$ cat src/rtl/pe_issue_ctrl_pkg.sv
// rtl/pe_issue_ctrl_pkg.sv - shared PE constants and issue-controller state encoding
package pe_issue_ctrl_pkg;

    localparam int PE_TILE_BIT   = 10;
    localparam int PE_GRP_BIT    = 8;
    localparam int PE_FIFO_DEPTH = 1 << PE_TILE_BIT;
    // Depth of the PE core in_valid shift chain; the result collector keys off the same value.
    localparam int PE_DRAIN_CYC  = 11;

    typedef enum logic [2:0] {
        PE_IDLE  = 3'd0,
        PE_BIAS  = 3'd1,
        PE_RUN   = 3'd2,
        PE_GAP   = 3'd3,
        PE_DRAIN = 3'd4
    } pe_state_e;

endpackage

$ cat src/rtl/pe_issue_ctrl.sv
// rtl/pe_issue_ctrl.sv - sequences bias load, tile/group beats and pipeline drain for one PE job
module pe_issue_ctrl
    import pe_issue_ctrl_pkg::*;
#(
    parameter int TILE_BIT  = PE_TILE_BIT,
    parameter int GRP_BIT   = PE_GRP_BIT,
    parameter int DRAIN_CYC = PE_DRAIN_CYC
) (
    input  logic                clk,
    input  logic                rst_n,
    input  logic                cfg_valid,
    output logic                cfg_ready,
    input  logic [TILE_BIT-1:0] cfg_tiles,
    input  logic [GRP_BIT-1:0]  cfg_groups,
    input  logic                cfg_pool,
    input  logic                data_valid,
    output logic                data_ready,
    output logic                in_valid,
    output logic                tofifo,
    output logic                fromfifo,
    output logic                bias_valid,
    output logic                poolop,
    output logic                busy,
    output logic                done
);

    localparam int DW = $clog2(DRAIN_CYC + 1);
    localparam logic [DW-1:0]       DRAIN_LAST = DW'(DRAIN_CYC - 1);
    localparam logic [DW-1:0]       DRAIN_ONE  = DW'(1);
    localparam logic [TILE_BIT-1:0] TILE_ONE   = TILE_BIT'(1);
    localparam logic [GRP_BIT-1:0]  GRP_ONE    = GRP_BIT'(1);

    pe_state_e           state_q,  state_d;
    logic [TILE_BIT-1:0] tile_q,   tile_d;
    logic [TILE_BIT-1:0] tiles_q,  tiles_d;
    logic [GRP_BIT-1:0]  grp_q,    grp_d;
    logic [GRP_BIT-1:0]  groups_q, groups_d;
    logic                pool_q,   pool_d;
    logic [DW-1:0]       drain_q,  drain_d;

    logic cfg_ready_q,  cfg_ready_d;
    logic data_ready_q, data_ready_d;
    logic bias_valid_q, bias_valid_d;
    logic poolop_q,     poolop_d;
    logic busy_q,       busy_d;
    logic done_q,       done_d;

    logic beat;

    assign beat     = data_valid && data_ready_q;
    assign in_valid = beat;
    // Group 0 only writes, the final group only reads; a single-group job touches neither.
    assign tofifo   = beat && (grp_q != groups_q);
    assign fromfifo = beat && (grp_q != '0);

    assign cfg_ready  = cfg_ready_q;
    assign data_ready = data_ready_q;
    assign bias_valid = bias_valid_q;
    assign poolop     = poolop_q;
    assign busy       = busy_q;
    assign done       = done_q;

    always_comb begin
        state_d  = state_q;
        tile_d   = tile_q;
        tiles_d  = tiles_q;
        grp_d    = grp_q;
        groups_d = groups_q;
        pool_d   = pool_q;
        drain_d  = drain_q;

        case (state_q)
            PE_IDLE: begin
                if (cfg_valid && cfg_ready_q) begin
                    tiles_d  = cfg_tiles;
                    groups_d = cfg_groups;
                    pool_d   = cfg_pool;
                    tile_d   = '0;
                    grp_d    = '0;
                    state_d  = PE_BIAS;
                end
            end
            PE_BIAS: state_d = PE_RUN;
            PE_RUN: begin
                if (beat) begin
                    if (tile_q == tiles_q) begin
                        if (grp_q == groups_q) begin
                            drain_d = '0;
                            state_d = PE_DRAIN;
                        end else begin
                            tile_d  = '0;
                            grp_d   = grp_q + GRP_ONE;
                            state_d = PE_GAP;
                        end
                    end else begin
                        tile_d = tile_q + TILE_ONE;
                    end
                end
            end
            // One idle slot keeps a FIFO read in group g+1 behind its write in group g.
            PE_GAP: state_d = PE_RUN;
            PE_DRAIN: begin
                if (drain_q == DRAIN_LAST) begin
                    state_d = PE_IDLE;
                end else begin
                    drain_d = drain_q + DRAIN_ONE;
                end
            end
            default: state_d = PE_IDLE;
        endcase

        cfg_ready_d  = (state_d == PE_IDLE);
        data_ready_d = (state_d == PE_RUN);
        bias_valid_d = (state_d == PE_BIAS);
        busy_d       = (state_d != PE_IDLE);
        poolop_d     = (state_d != PE_IDLE) && pool_d;
        done_d       = (state_d == PE_DRAIN) && (drain_d == DRAIN_LAST);
    end

    always_ff @(posedge clk or negedge rst_n) begin
        if (!rst_n) begin
            state_q      <= PE_IDLE;
            tile_q       <= '0;
            tiles_q      <= '0;
            grp_q        <= '0;
            groups_q     <= '0;
            pool_q       <= 1'b0;
            drain_q      <= '0;
            cfg_ready_q  <= 1'b1;
            data_ready_q <= 1'b0;
            bias_valid_q <= 1'b0;
            poolop_q     <= 1'b0;
            busy_q       <= 1'b0;
            done_q       <= 1'b0;
        end else begin
            state_q      <= state_d;
            tile_q       <= tile_d;
            tiles_q      <= tiles_d;
            grp_q        <= grp_d;
            groups_q     <= groups_d;
            pool_q       <= pool_d;
            drain_q      <= drain_d;
            cfg_ready_q  <= cfg_ready_d;
            data_ready_q <= data_ready_d;
            bias_valid_q <= bias_valid_d;
            poolop_q     <= poolop_d;
            busy_q       <= busy_d;
            done_q       <= done_d;
        end
    end

endmodule

$ cat config.mk
export PLATFORM = asap7
export DESIGN_NAME = pe_issue_ctrl
export DESIGN_NICKNAME = d
export VERILOG_FILES = /design/src/rtl/pe_issue_ctrl_pkg.sv /design/src/rtl/pe_issue_ctrl.sv
export SDC_FILE = /design/constraint.sdc
export NUM_CORES = 1
export LEC_CHECK = 0
export ABC_AREA = 1
export BUFFER_PORTS_ARGS = -buffer_cell BUFx2_ASAP7_75t_R
export CORE_MARGIN = 1.2
export CORE_UTILIZATION = 55
export CORNER = WC
export DETAILED_ROUTE_END_ITERATION = 8
export PLACE_DENSITY = 0.78
export SYNTH_ARGS = -nofsm -noshare
export SYNTH_HDL_FRONTEND = slang
export SYNTH_SLANG_ARGS = --single-unit
$ cat constraint.sdc
# times in ps, capacitances in fF
create_clock -name clk -period 600 [get_ports clk]
set_input_delay 30 -clock clk [delete_from_list [all_inputs] [get_ports clk]]
set_output_delay 30 -clock clk [all_outputs]
set_load 0.5 [all_outputs]
==> results of run 1 <==
## logic make-up after synthesis
kind of cell	after synthesis	synth area share [%]
other	1	0.0965
buffers and inverters	51	6.43
AND/OR/NAND/NOR	113	25.3
flip-flops	50	41.8
AO/OA/AOI/OAI	58	13.1
XOR/XNOR	37	13.3
## critical path, stage by stage, from the launching register on
cell,delay [ps]
DFFASRHQNx1_ASAP7_75t_R,148
XNOR2x1_ASAP7_75t_R,54
NAND2x2_ASAP7_75t_R,31
NOR2x2_ASAP7_75t_R,21
NAND2x1_ASAP7_75t_R,28
AOI21x1_ASAP7_75t_R,34
NOR2x2_ASAP7_75t_R,63
INVx2_ASAP7_75t_R,38
OA21x2_ASAP7_75t_R,44
NOR2x1_ASAP7_75t_R,15
## cell usage after synthesis (4+ instances only)
| cell type | count | share of area, % |
|---|---|---|
| DFFASRHQNx1_ASAP7_75t_R | 50 | 42 |
| NOR2x1_ASAP7_75t_R | 42 | 8.1 |
| INVx1_ASAP7_75t_R | 39 | 3.8 |
| AO21x1_ASAP7_75t_R | 29 | 5.6 |
| NAND2x1_ASAP7_75t_R | 20 | 3.9 |
| XOR2x2_ASAP7_75t_R | 19 | 6.7 |
| XNOR2x2_ASAP7_75t_R | 12 | 4.2 |
| AND2x2_ASAP7_75t_R | 11 | 2.1 |
| AND3x1_ASAP7_75t_R | 10 | 1.9 |
| AOI21x1_ASAP7_75t_R | 9 | 2.3 |
| OA21x2_ASAP7_75t_R | 9 | 2.0 |
| NOR2x2_ASAP7_75t_R | 7 | 2.3 |
| OAI21x1_ASAP7_75t_R | 7 | 1.8 |
| XNOR2x1_ASAP7_75t_R | 6 | 2.3 |
| NAND2x2_ASAP7_75t_R | 5 | 1.6 |
| INVx2_ASAP7_75t_R | 4 | 0.51 |
| NAND3x1_ASAP7_75t_R | 4 | 1.4 |
## stage by stage
step	hold slack [ps]	area [µm²]
finish	8.24	54.6
floorplan	-12.8	47.5
detailed placement	66.7	51.0
CTS	8.46	54.6
global placement	66.2	51.0
global route	4.30	54.6
## routing by layer
metal  up-vias  global-route usage (%)
M1        1154                       -
M2        1513                    16.2
M3         123                    15.2
M4          23                    1.71
M5           0                    2.38
M6           0                       0
M7           -                       0
## how the worst min path moves through the flow
stage	start	to
floorplan	rst_n	cfg_ready
global placement	cfg_tiles[8]	tiles_q[8]
detailed placement	cfg_tiles[7]	tiles_q[7]
CTS	cfg_pool	pool_q
global route	cfg_groups[4]	groups_q[4]
finish	rst_n	cfg_ready
## area by class of cell
class                      count  area (µm²)
clock buffer                   7       0.510
clock inverter                 1      0.0729
fill                         425        25.7
inverter                      44        2.04
multi-input combinational    208        23.4
sequential                    50        19.0
tap                           66        1.92
tie                           50        2.19
timing repair buffer          75        5.48
## power by group through the flow
stage	clock [mW]	combinational (mW)	sequential [mW]
finish	0.0337	0.228	0.136
global route	0.0363	0.240	0.139
CTS	0.0343	0.229	0.137
detailed placement	0	0.225	0.139
global placement	0	0.223	0.138
floorplan	0	0.211	0.132
## state kept, by name, summed over array words and instances (netlist names)
name and flops:
groups_q 8, tiles_q 10, state_q 3, cfg_ready 1, data_ready 1, pool_q 1, grp_q 8, drain_q 4
busy 1, done 1, poolop 1, bias_valid 1, tile_q 10
==> impl_summary.txt, run 1 <==
----------------------------------------------------
[Outcome]
  Run status ... finished, final reports clean

[Layout]
  Antenna diode count ... 0
  Number of nets at the end of the flow ... 457
  Fraction of final layout cells with drive strength greater than 1 ... 35.9%
  Final standard cell count with taps included and fillers excluded ... 501
  Most common cell after layout, fill and taps aside ... BUFx2_ASAP7_75t_R
  Post-synthesis to final-layout area growth ... 20.4%
  Commonest cells after routing, fill and taps aside ... BUFx2_ASAP7_75t_R (81), DFFASRHQNx1_ASAP7_75t_R (50), TIEHIx1_ASAP7_75t_R (50)
  Final design utilization ... 68.0%

[Power]
  Leak Pwr ... 505 nW
  Logic gate share of total power ... 57.3%
  Worst supply voltage drop on vdd ... 0.00201 V
  P_sw ... 0.167 mW
  Power per unit of standard cell area ... 7290 mW/mm²
  Switching power share of the total ... 41.8%
  Internal power component ... 0.231 mW
  Share of power burned in the clock network ... 8.5%
  Seq pwr share ... 34.2%
  Total power of the final layout ... 0.398 mW

[Clocking]
  Maximum clock insertion buffer count ... 2
  CTS tree ... built
  Count of hold buffers inserted by post-cts repair ... 42
  Clock latency of the later-clocked register in the worst-skew pair ... 87 ps
  # resized after CTS ... 0
  Clock transition at the register clock pins on the worst setup and hold paths after CTS ... 70 ps
  H-tree levels ... 2
  Buffer type at the clock tree root ... BUFx2_ASAP7_75t_R
  # clock sinks ... 50
  Post-CTS Repair Setup Buffers ... 0
  Number of clock buffers inserted by TritonCTS ... 5

[Route]
  Number of vias in the routed layout ... 2813
  Starting DRT DRC Count ... 49
  DRT Wirelength ... 746 µm
  Post-detailed-route via-to-cell ratio ... 5.61
  M3 wire length ... 388 µm
  DR WL M4 ... 52 µm
  Post-route antenna net violation count ... 0
  Pre-Repair DR Iteration Count ... 3
  DRC Markers ... 0
  M2 WL ... 278 µm
  Top layer in use ... M5
  WL per Instance ... 1.49 µm

[Logic synthesis]
  Prevailing post-synth register cell ... DFFASRHQNx1_ASAP7_75t_R
  FFs w/ async S/R, synth ... 100%
  Number of different library cells in the post-synthesis netlist ... 34
  Yosys Warn Count ... 1
  Cells after synthesis ... 310
  Synthesized area divided by synthesized cell count ... 0.146 µm²
  Seq cells post-synth ... 50
  Proportion of synthesized chip area in sequential cells ... 41.8%
  Syn Std Cell Area ... 45.3 µm²

[Floorplanning]
  Floorplan die height ... 11.5 µm
  Initial standard-cell utilization of the core ... 56.4%
  Die ar. ... 132 µm²
  Floorplan Core Area ... 80.4 µm²
  Site Rows ... 33
  Width of the die ... 11.5 µm
  Number of I/O pins ... 32

[Global route]
  Largest net degree at the start of global routing ... 42
  Number of global-route vias before repair ... 2783
  GRT Util Overall ... 7.31%
  GRT Residual Overflow ... 0
  Global-route wire length before repair ... 1280 µm

[Setup path]
  Worst setup path endpoint ... grp_q[2]
  CP startpoint kind ... flop
  Setup slack, reg-to-reg ... 92 ps
  Crit Reg-Reg Endpoint ... grp_q[2]
  Number of cell instances on the worst register-to-register path ... 9
  CP Data Arrival Time ... 567 ps
  Worst reg2reg startpoint ... grp_q[0]
  Worst setup EP type ... flop
  Maximum fanout along the worst path ... 15
  Worst path required time ... 659 ps
  Kind of critical path ... flop to flop
  Critical Path Source ... grp_q[0]

[Timing]
  Maximum operating frequency ... 1970 MHz
  Largest clock skew in the final design ... 11.4 ps
  Transition time at the pin with the least slew margin ... 191 ps
  Number of endpoints failing setup at the final stage ... 0
  Max-slew violation total from the final report ... 0
  Post-route clock period utilization ... 84.6%
  Setup TNS Final ... 0 ps
  Slack of the critical path ... 92.5 ps
  Fin crit period ... 508 ps
  RSZ-0062 raised after global routing ... no
  Worst relative slew slack ... 40.3%
  Number of hold-slack violations in the final timing report ... 0

[Flow run]
  Maximum Capacitance Violations ... 0

[Placement]
  Count of input and output buffers ... 31
  Placed wire-length estimate after detailed placement ... 559 µm
  Final weighted congestion of routability-driven global placement ... 0.563
  Placed instance count ... 451
  Post-Place Setup Slack ... 108 ps

[Hold path]
  Worst min-delay path class ... input pin to async pin

----------------------------------------------------
Note: power is estimated with default switching activity, not from simulation.
==> run 2, diff against run 1 <==
CORE_UTILIZATION = 54   (was 55)
PLACE_DENSITY = 0.8   (was 0.78)
clock period = 420 ps   (was 600 ps; I/O delays follow)
==> run 2 against run 1 <==
Effect of this change: the flow now finishes with violations (setup timing); fmax increased by 14%; non-clock buffer count is 90 higher; critical path depth fell by 1; total power rose by 73%; utilization increased by 10 points; combinational power increased by 98%; cell count is 18% higher; register-to-register slack worse by 120 ps; first-iteration DRC count is 120% higher; highest routed layer unchanged.
==> impl_summary.txt, run 2 (synthesis results as in run 1) <==
----------------------------------------------------
[Global route]
  Global-route wire length before repair ... 1460 µm (+14%)
  Largest net degree at the start of global routing ... 42 (unchanged)
  GRT Residual Overflow ... 0 (unchanged)
  Number of global-route vias before repair ... 3199 (+15%)
  GRT Util Overall ... 8.16% (+0.85 points)

[Layout]
  Most common cell after layout, fill and taps aside ... BUFx2_ASAP7_75t_R
  Non-Filler Cell Area, Final ... 63.0 µm² (+15%)
  Number of nets at the end of the flow ... 548 (+20%)
  Sequential cell area ... 19.0 µm² (unchanged)
  Commonest cells after routing, fill and taps aside ... BUFx2_ASAP7_75t_R (142), DFFASRHQNx1_ASAP7_75t_R (50), TIEHIx1_ASAP7_75t_R (50)
  Number of filler instances in the final layout ... 382 (-10%)
  Fraction of final layout cells with drive strength greater than 1 ... 48.9% (+13 points)
  Multi-input gate area in the final layout ... 24.0 µm² (+2.4%)
  Post-synthesis to final-layout area growth ... 38.9%
  Antenna diode count ... 0 (unchanged)
  Largest regs ... tile_q x10, tiles_q x10

[Placement]
  Placement-stage cell area ... 56.0 µm² (+9.8%)
  Placed wire-length estimate after detailed placement ... 619 µm (+11%)
  Final weighted congestion of routability-driven global placement ... 0.548 (-2.7%)
  Post-Place Setup Slack ... -27.3 ps (-135 ps)
  Count of input and output buffers ... 31 (unchanged)

[Flow run]
  Maximum Capacitance Violations ... 0 (unchanged)

[Clocking]
  Clock latency of the later-clocked register in the worst-skew pair ... 88 ps (about the same)
  Maximum clock insertion buffer count ... 2 (unchanged)
  CTS tree ... built
  Clock transition at the register clock pins on the worst setup and hold paths after CTS ... 72 ps (+2 ps)
  Number of clock buffers inserted by TritonCTS ... 5 (unchanged)
  Buffer type at the clock tree root ... BUFx2_ASAP7_75t_R
  H-tree levels ... 2 (unchanged)
  # clock sinks ... 50 (unchanged)

[Hold path]
  Worst min-delay path class ... input pin to flop

[Route]
  Post-route antenna net violation count ... 0 (unchanged)
  DRC Markers ... 0 (unchanged)
  DRT Wirelength ... 960 µm (+29%)
  Post-detailed-route via-to-cell ratio ... 5.80 (+3.3%)
  Pre-Repair DR Iteration Count ... 4 (+1)
  WL per Instance ... 1.62 µm (+8.9%)
  Starting DRT DRC Count ... 109 (+120%)
  Number of vias in the routed layout ... 3432 (+22%)

[Timing]
  Worst relative slew slack ... 60.9% (+21 points)
  Largest clock skew in the final design ... 10.8 ps (-0.550 ps)
  RSZ-0062 raised after global routing ... yes
  Number of hold-slack violations in the final timing report ... 0 (unchanged)
  Maximum operating frequency ... 2240 MHz (+14%)
  Setup TNS Final ... -379 ps (-379 ps)
  Post-route clock period utilization ... 106% (+21 points)
  Number of endpoints failing setup at the final stage ... 26 (+26)
  Slack of the critical path ... -25.5 ps (-118 ps)
  Transition time at the pin with the least slew margin ... 125 ps (-65.9 ps)
  Max-slew violation total from the final report ... 0 (unchanged)
  Tightest hold margin ... 4.46 ps (-3.78 ps)
  Fin crit period ... 446 ps (-62.0 ps)

[Setup path]
  CP startpoint kind ... flop
  Worst path required time ... 480 ps (-179 ps)
  Kind of critical path ... flop to flop
  CP Data Arrival Time ... 506 ps (-61 ps)
  Maximum fanout along the worst path ... 7 (-8)
  Worst setup EP type ... flop

[Floorplanning]
  Floorplan die height ... 11.6 µm (+0.73%)
  Number of I/O pins ... 32 (unchanged)
  Site Rows ... 33 (unchanged)
  Die ar. ... 134 µm² (+1.5%)
  Width of the die ... 11.6 µm (+0.73%)
  Floorplan Core Area ... 80.8 µm² (+0.60%)
  Initial standard-cell utilization of the core ... 56.1% (-0.34 points)

[Power]
  Leak Pwr ... 679 nW (+34%)
  Worst supply voltage drop on vdd ... 0.00335 V (+66%)
  Total power of the final layout ... 0.690 mW (+73%)
  Power per unit of standard cell area ... 11000 mW/mm² (+50%)

[Outcome]
  Run status ... finished with violations
  Violated checks ... setup timing

----------------------------------------------------
==> run 2: cell count changes in the layout (fill, tap and decap cells not counted), moves of 2 or more <==
cell / delta
NOR2x1_ASAP7_75t_R: -3
NAND2x1_ASAP7_75t_R: -3
INVx2_ASAP7_75t_R: +2
INVx1_ASAP7_75t_R: -4
BUFx2_ASAP7_75t_R: +61
NAND2x2_ASAP7_75t_R: +4
NOR2x2_ASAP7_75t_R: +3
BUFx3_ASAP7_75t_R: +18
BUFx10_ASAP7_75t_R: +2
BUFx6f_ASAP7_75t_R: +8
==> run 2: layout make-up <==
class,count,share of cell area [%]
tap,66,3.06
multi-input combinational,209,38.1
clock buffer,7,1.23
sequential,50,30.1
inverter,44,3.43
tie,50,3.47
clock inverter,1,0.116
timing repair buffer,165,20.5
==> run 2: through the flow <==
stage | instances | util (%)
floorplan | 359 | -
global placement | 515 | 69.2
detailed placement | 515 | 69.2
CTS | 577 | 76.0
global route | 592 | 77.9
finish | 592 | 77.9
==> run 2: report_power, final <==
group / leakage (nW) / internal [mW] / switching [mW] / total, mW
logic: 557 / 0.240 / 0.211 / 0.451
clock network: 14.3 / 0.0262 / 0.0355 / 0.0618
registers: 108 / 0.148 / 0.0292 / 0.178
total: 679 / 0.414 / 0.276 / 0.690
==> run 2: critical path, cell delays in order (launching register included) <==
cell and delay, ps:
DFFASRHQNx1_ASAP7_75t_R 122, XNOR2x2_ASAP7_75t_R 68, NAND3x1_ASAP7_75t_R 32, NOR3x1_ASAP7_75t_R 40, NOR2x2_ASAP7_75t_R 28, NOR2x2_ASAP7_75t_R 32
BUFx6f_ASAP7_75t_R 41, AO21x1_ASAP7_75t_R 34, NOR2x1_ASAP7_75t_R 18
==> run 2: metal layers <==
layer	share of wire, %	wire (µm)	global-route usage (%)
M7	0	0	0
M6	0	0	0
M5	2.9	28	1.59
M4	9.2	88	2.04
M3	53	512	17.8
M2	34	331	18.1
==> run 2: repair_timing <==
item / 4_1_cts / 5_1_grt
hold buffers: 45 / 8
cloned: 1 / 0
hold endpoints to repair: 36 / 8
setup endpoints to repair: 25 / 29
gates resized for setup: 21 / 15
setup buffers: 8 / 7
pin swaps: 26 / 23
==> run 2: path summary, 6_finish.rpt <==
path	startpoint	end	slack, ps	depth (start not counted)
setup / recovery	tile_q[2]	grp_q[2]	-26	8
hold / removal	cfg_groups[5]	groups_q[5]	4	4
setup reg to reg	tile_q[2]	grp_q[2]	-26	8
hold reg to reg	drain_q[1]	drain_q[1]	95	1
max in group asynchronous	rst_n	cfg_ready	334	4
min in group asynchronous	rst_n	tile_q[2]	5	4
==> run 3, diff against run 2 <==
ABC_AREA = 0   (was 1)
GPL_ROUTABILITY_DRIVEN = 0   (was not set)
==> run 3 against run 2 <==
Effect of this change: the run still ends with setup timing unresolved; area after synthesis fell by 4.4%; die area fell by 3.5%; total power fell by 3.1%; global-route usage up 2.1 points; combinational power shrank 6.4%; first-iteration DRC count is 48% lower; critical path depth down 1; highest routed layer unchanged.
==> impl_summary.txt, run 3 <==
----------------------------------------------------
[Setup path]
  CP Data Arrival Time ... 548 ps (+42 ps)
  Kind of critical path ... flop to flop
  Worst path required time ... 480 ps (about the same)
  Slowest CP cell ... DFFASRHQNx1_ASAP7_75t_R
  Worst setup EP type ... flop
  CP startpoint kind ... flop
  Stage delay of the slowest cell on the critical path ... 114 ps (-7 ps)
  Crit path cell chain ... BUFx3 -> XOR2x2 -> OR4x1 -> OA21x2 -> OA211x2 -> XNOR2x2 -> AND2x2
  Maximum fanout along the worst path ... 7 (unchanged)

[Placement]
  Post-Place Setup Slack ... -31.8 ps (-4.42 ps)
  Placement-stage cell area ... 52.8 µm² (-5.7%)
  Placed wire-length estimate after detailed placement ... 620 µm (+0.16%)
  Count of input and output buffers ... 31 (unchanged)

[Logic synthesis]
  Post-synthesis compound-gate area fraction ... 17.7% (+4.6 points)
  Seq cells post-synth ... 50 (unchanged)
  Syn Std Cell Area ... 43.3 µm² (-4.4%)
  Number of different library cells in the post-synthesis netlist ... 29 (-15%)
  Yosys top cell by area ... DFFASRHQNx1_ASAP7_75t_R
  Largest cells by area after synthesis ... DFFASRHQNx1_ASAP7_75t_R (44%), XNOR2x2_ASAP7_75t_R (7.4%), XOR2x2_ASAP7_75t_R (5.9%)
  Count leader, synth ... DFFASRHQNx1_ASAP7_75t_R
  FFs w/ async S/R, synth ... 100% (unchanged)
  Share of synthesized cell area in and, or, nand and nor gates ... 17.5% (-7.8 points)
  Adder-Cell Fraction of Synth Area ... 0% (unchanged)
  Prevailing post-synth register cell ... DFFASRHQNx1_ASAP7_75t_R
  Xor-xnor portion of the synthesized cell area ... 13.3% (+0.040 points)
  Synthesized area divided by synthesized cell count ... 0.148 µm² (+1.5%)
  Cells after synthesis ... 292 (-5.8%)
  Leading post-synthesis cells by instance count ... DFFASRHQNx1_ASAP7_75t_R (50), INVx1_ASAP7_75t_R (29), AO21x1_ASAP7_75t_R (24)
  Top-area cell type share of the netlist area ... 43.7% (+1.9 points)
  Proportion of synthesized chip area in sequential cells ... 43.7% (+1.9 points)
  Largest family of logic cells by synthesized area ... compound AO/OA/AOI/OAI gates
  Yosys Warn Count ... 1 (unchanged)

[Global route]
  GRT Util Overall ... 10.2% (+2.1 points)
  Number of global-route vias before repair ... 3380 (+5.7%)
  GRT Residual Overflow ... 0 (unchanged)
  Largest net degree at the start of global routing ... 32 (-24%)
  Global-route wire length before repair ... 1640 µm (+13%)

[Floorplanning]
  Initial standard-cell utilization of the core ... 56.3% (+0.21 points)
  Floorplan Core Area ... 77.0 µm² (-4.8%)
  Floorplan die height ... 11.4 µm (-1.8%)
  Number of I/O pins ... 32 (unchanged)
  Site Rows ... 32 (-3.0%)
  Width of the die ... 11.4 µm (-1.8%)
  Die ar. ... 129 µm² (-3.5%)

[Hold path]
  Worst min-delay path class ... input pin to flop

[Power]
  Leak Pwr ... 649 nW (-4.4%)
  Worst supply voltage drop on vdd ... 0.00400 V (+20%)
  Total power of the final layout ... 0.669 mW (-3.1%)
  Power per unit of standard cell area ... 11000 mW/mm² (+0.65%)

[Route]
  Starting DRT DRC Count ... 57 (-48%)
  Number of vias in the routed layout ... 3834 (+12%)
  Post-detailed-route via-to-cell ratio ... 6.69 (+15%)
  Post-route antenna net violation count ... 0 (unchanged)
  DRT Wirelength ... 1200 µm (+25%)
  M2 WL ... 367 µm (+11%)
  DRC Markers ... 0 (unchanged)
  WL per Instance ... 2.09 µm (+29%)
  DR WL M4 ... 145 µm (+65%)
  M3 wire length ... 640 µm (+25%)
  Pre-Repair DR Iteration Count ... 3 (-1)

[Clocking]
  Clock latency of the later-clocked register in the worst-skew pair ... 91 ps (+3 ps)
  Buffer type at the clock tree root ... BUFx2_ASAP7_75t_R
  CTS tree ... built
  Number of clock buffers inserted by TritonCTS ... 5 (unchanged)
  Maximum clock insertion buffer count ... 2 (unchanged)
  H-tree levels ... 2 (unchanged)
  # clock sinks ... 50 (unchanged)
  Clock transition at the register clock pins on the worst setup and hold paths after CTS ... 72 ps (about the same)

[Timing]
  RSZ-0062 raised after global routing ... yes
  Max-slew violation total from the final report ... 0 (unchanged)
  Post-route clock period utilization ... 116% (+10 points)
  Setup TNS Final ... -1146 ps (-767 ps)
  Transition time at the pin with the least slew margin ... 204 ps (+78.4 ps)
  Maximum operating frequency ... 2050 MHz (-8.6%)
  Fin crit period ... 487 ps (+41.9 ps)
  Number of hold-slack violations in the final timing report ... 0 (unchanged)
  Worst relative slew slack ... 36.4% (-24 points)
  Tightest hold margin ... 7.76 ps (+3.29 ps)
  Largest clock skew in the final design ... 12.7 ps (+1.83 ps)
  Number of endpoints failing setup at the final stage ... 25 (-3.8%)
  Slack of the critical path ... -67.4 ps (-41.9 ps)

[Flow run]
  Maximum Capacitance Violations ... 0 (unchanged)

[Layout]
  Number of filler instances in the final layout ... 267 (-30%)
  Most common cell after layout, fill and taps aside ... BUFx2_ASAP7_75t_R
  Post-synthesis to final-layout area growth ... 39.8%
  Number of nets at the end of the flow ... 531 (-3.1%)
  Largest regs ... tile_q x10, tiles_q x10
  Fraction of final layout cells with drive strength greater than 1 ... 51.5% (+2.6 points)
  Sequential cell area ... 19.0 µm² (unchanged)
  Commonest cells after routing, fill and taps aside ... BUFx2_ASAP7_75t_R (140), DFFASRHQNx1_ASAP7_75t_R (50), TIEHIx1_ASAP7_75t_R (50)
  Antenna diode count ... 0 (unchanged)
  Non-Filler Cell Area, Final ... 60.6 µm² (-3.8%)
  Multi-input gate area in the final layout ... 21.2 µm² (-11%)

[Outcome]
  Run status ... finished with violations
  Violated checks ... setup timing

----------------------------------------------------
-- run 3: power breakdown --
| group | leakage, nW | switching, mW | internal [mW] |
|---|---|---|---|
| registers | 116 | 0.0347 | 0.158 |
| clock network | 10.1 | 0.0363 | 0.0177 |
| logic | 524 | 0.171 | 0.250 |
-- run 3: final cells by class --
class / count / area share [%]
tap: 64 / 3.08
multi-input combinational: 190 / 35.0
timing repair buffer: 179 / 23.5
tie: 50 / 3.61
inverter: 32 / 2.43
sequential: 50 / 31.3
clock inverter: 2 / 0.241
clock buffer: 6 / 0.890
-- run 3: worst paths after layout --
path	start	end	slack [ps]	depth (start not counted)
hold reg to reg	pool_q	pool_q	100	2
min in group asynchronous	rst_n	cfg_ready	9	5
setup reg to reg	grp_q[0]	grp_q[4]	-67	7
max in group asynchronous	rst_n	groups_q[6]	289	5
hold / removal	cfg_groups[6]	groups_q[6]	8	4
setup / recovery	grp_q[0]	grp_q[4]	-67	7
-- run 3: logic make-up after synthesis --
group           after synthesis
buf+inv                      51
other cells                   1
flops                        50
compound gates               72
xor+xnor                     36
simple gates                 82
-- run 3: critical path: cells and delay by family, from the launching register on --
kind | cells | cell delay (ps)
AOI/OAI and AO/OA | 2 | 123
DFF | 1 | 114
xor gates and xnor gates | 2 | 91
and+or+nand+nor | 2 | 90
buffers and inverters | 1 | 38
-- run 3: through the flow --
step / std cells / util, %
after detailed placement: 479 / 68.6
after global placement: 479 / 68.6
after CTS: 556 / 76.8
after floorplan: 341 / -
final: 573 / 78.7
after global routing: 573 / 78.7
-- run 3: timing repair --
item / CTS / global route
hold buffers: 47 / 9
endpoints found under the setup margin: 22 / 41
pin swaps: 19 / 16
resized for setup: 27 / 14
hold endpoints to repair: 51 / 9
setup buffers: 22 / 8
-- run 3: metal layers --
layer	vias to the layer above	part of all wire, %	GRT usage, %
M7	-	0	0
M6	0	0	0
M5	0	3.7	2.79
M4	39	12	2.35
M3	369	53	22.4
M2	2079	31	21.9
M1	1347	-	-
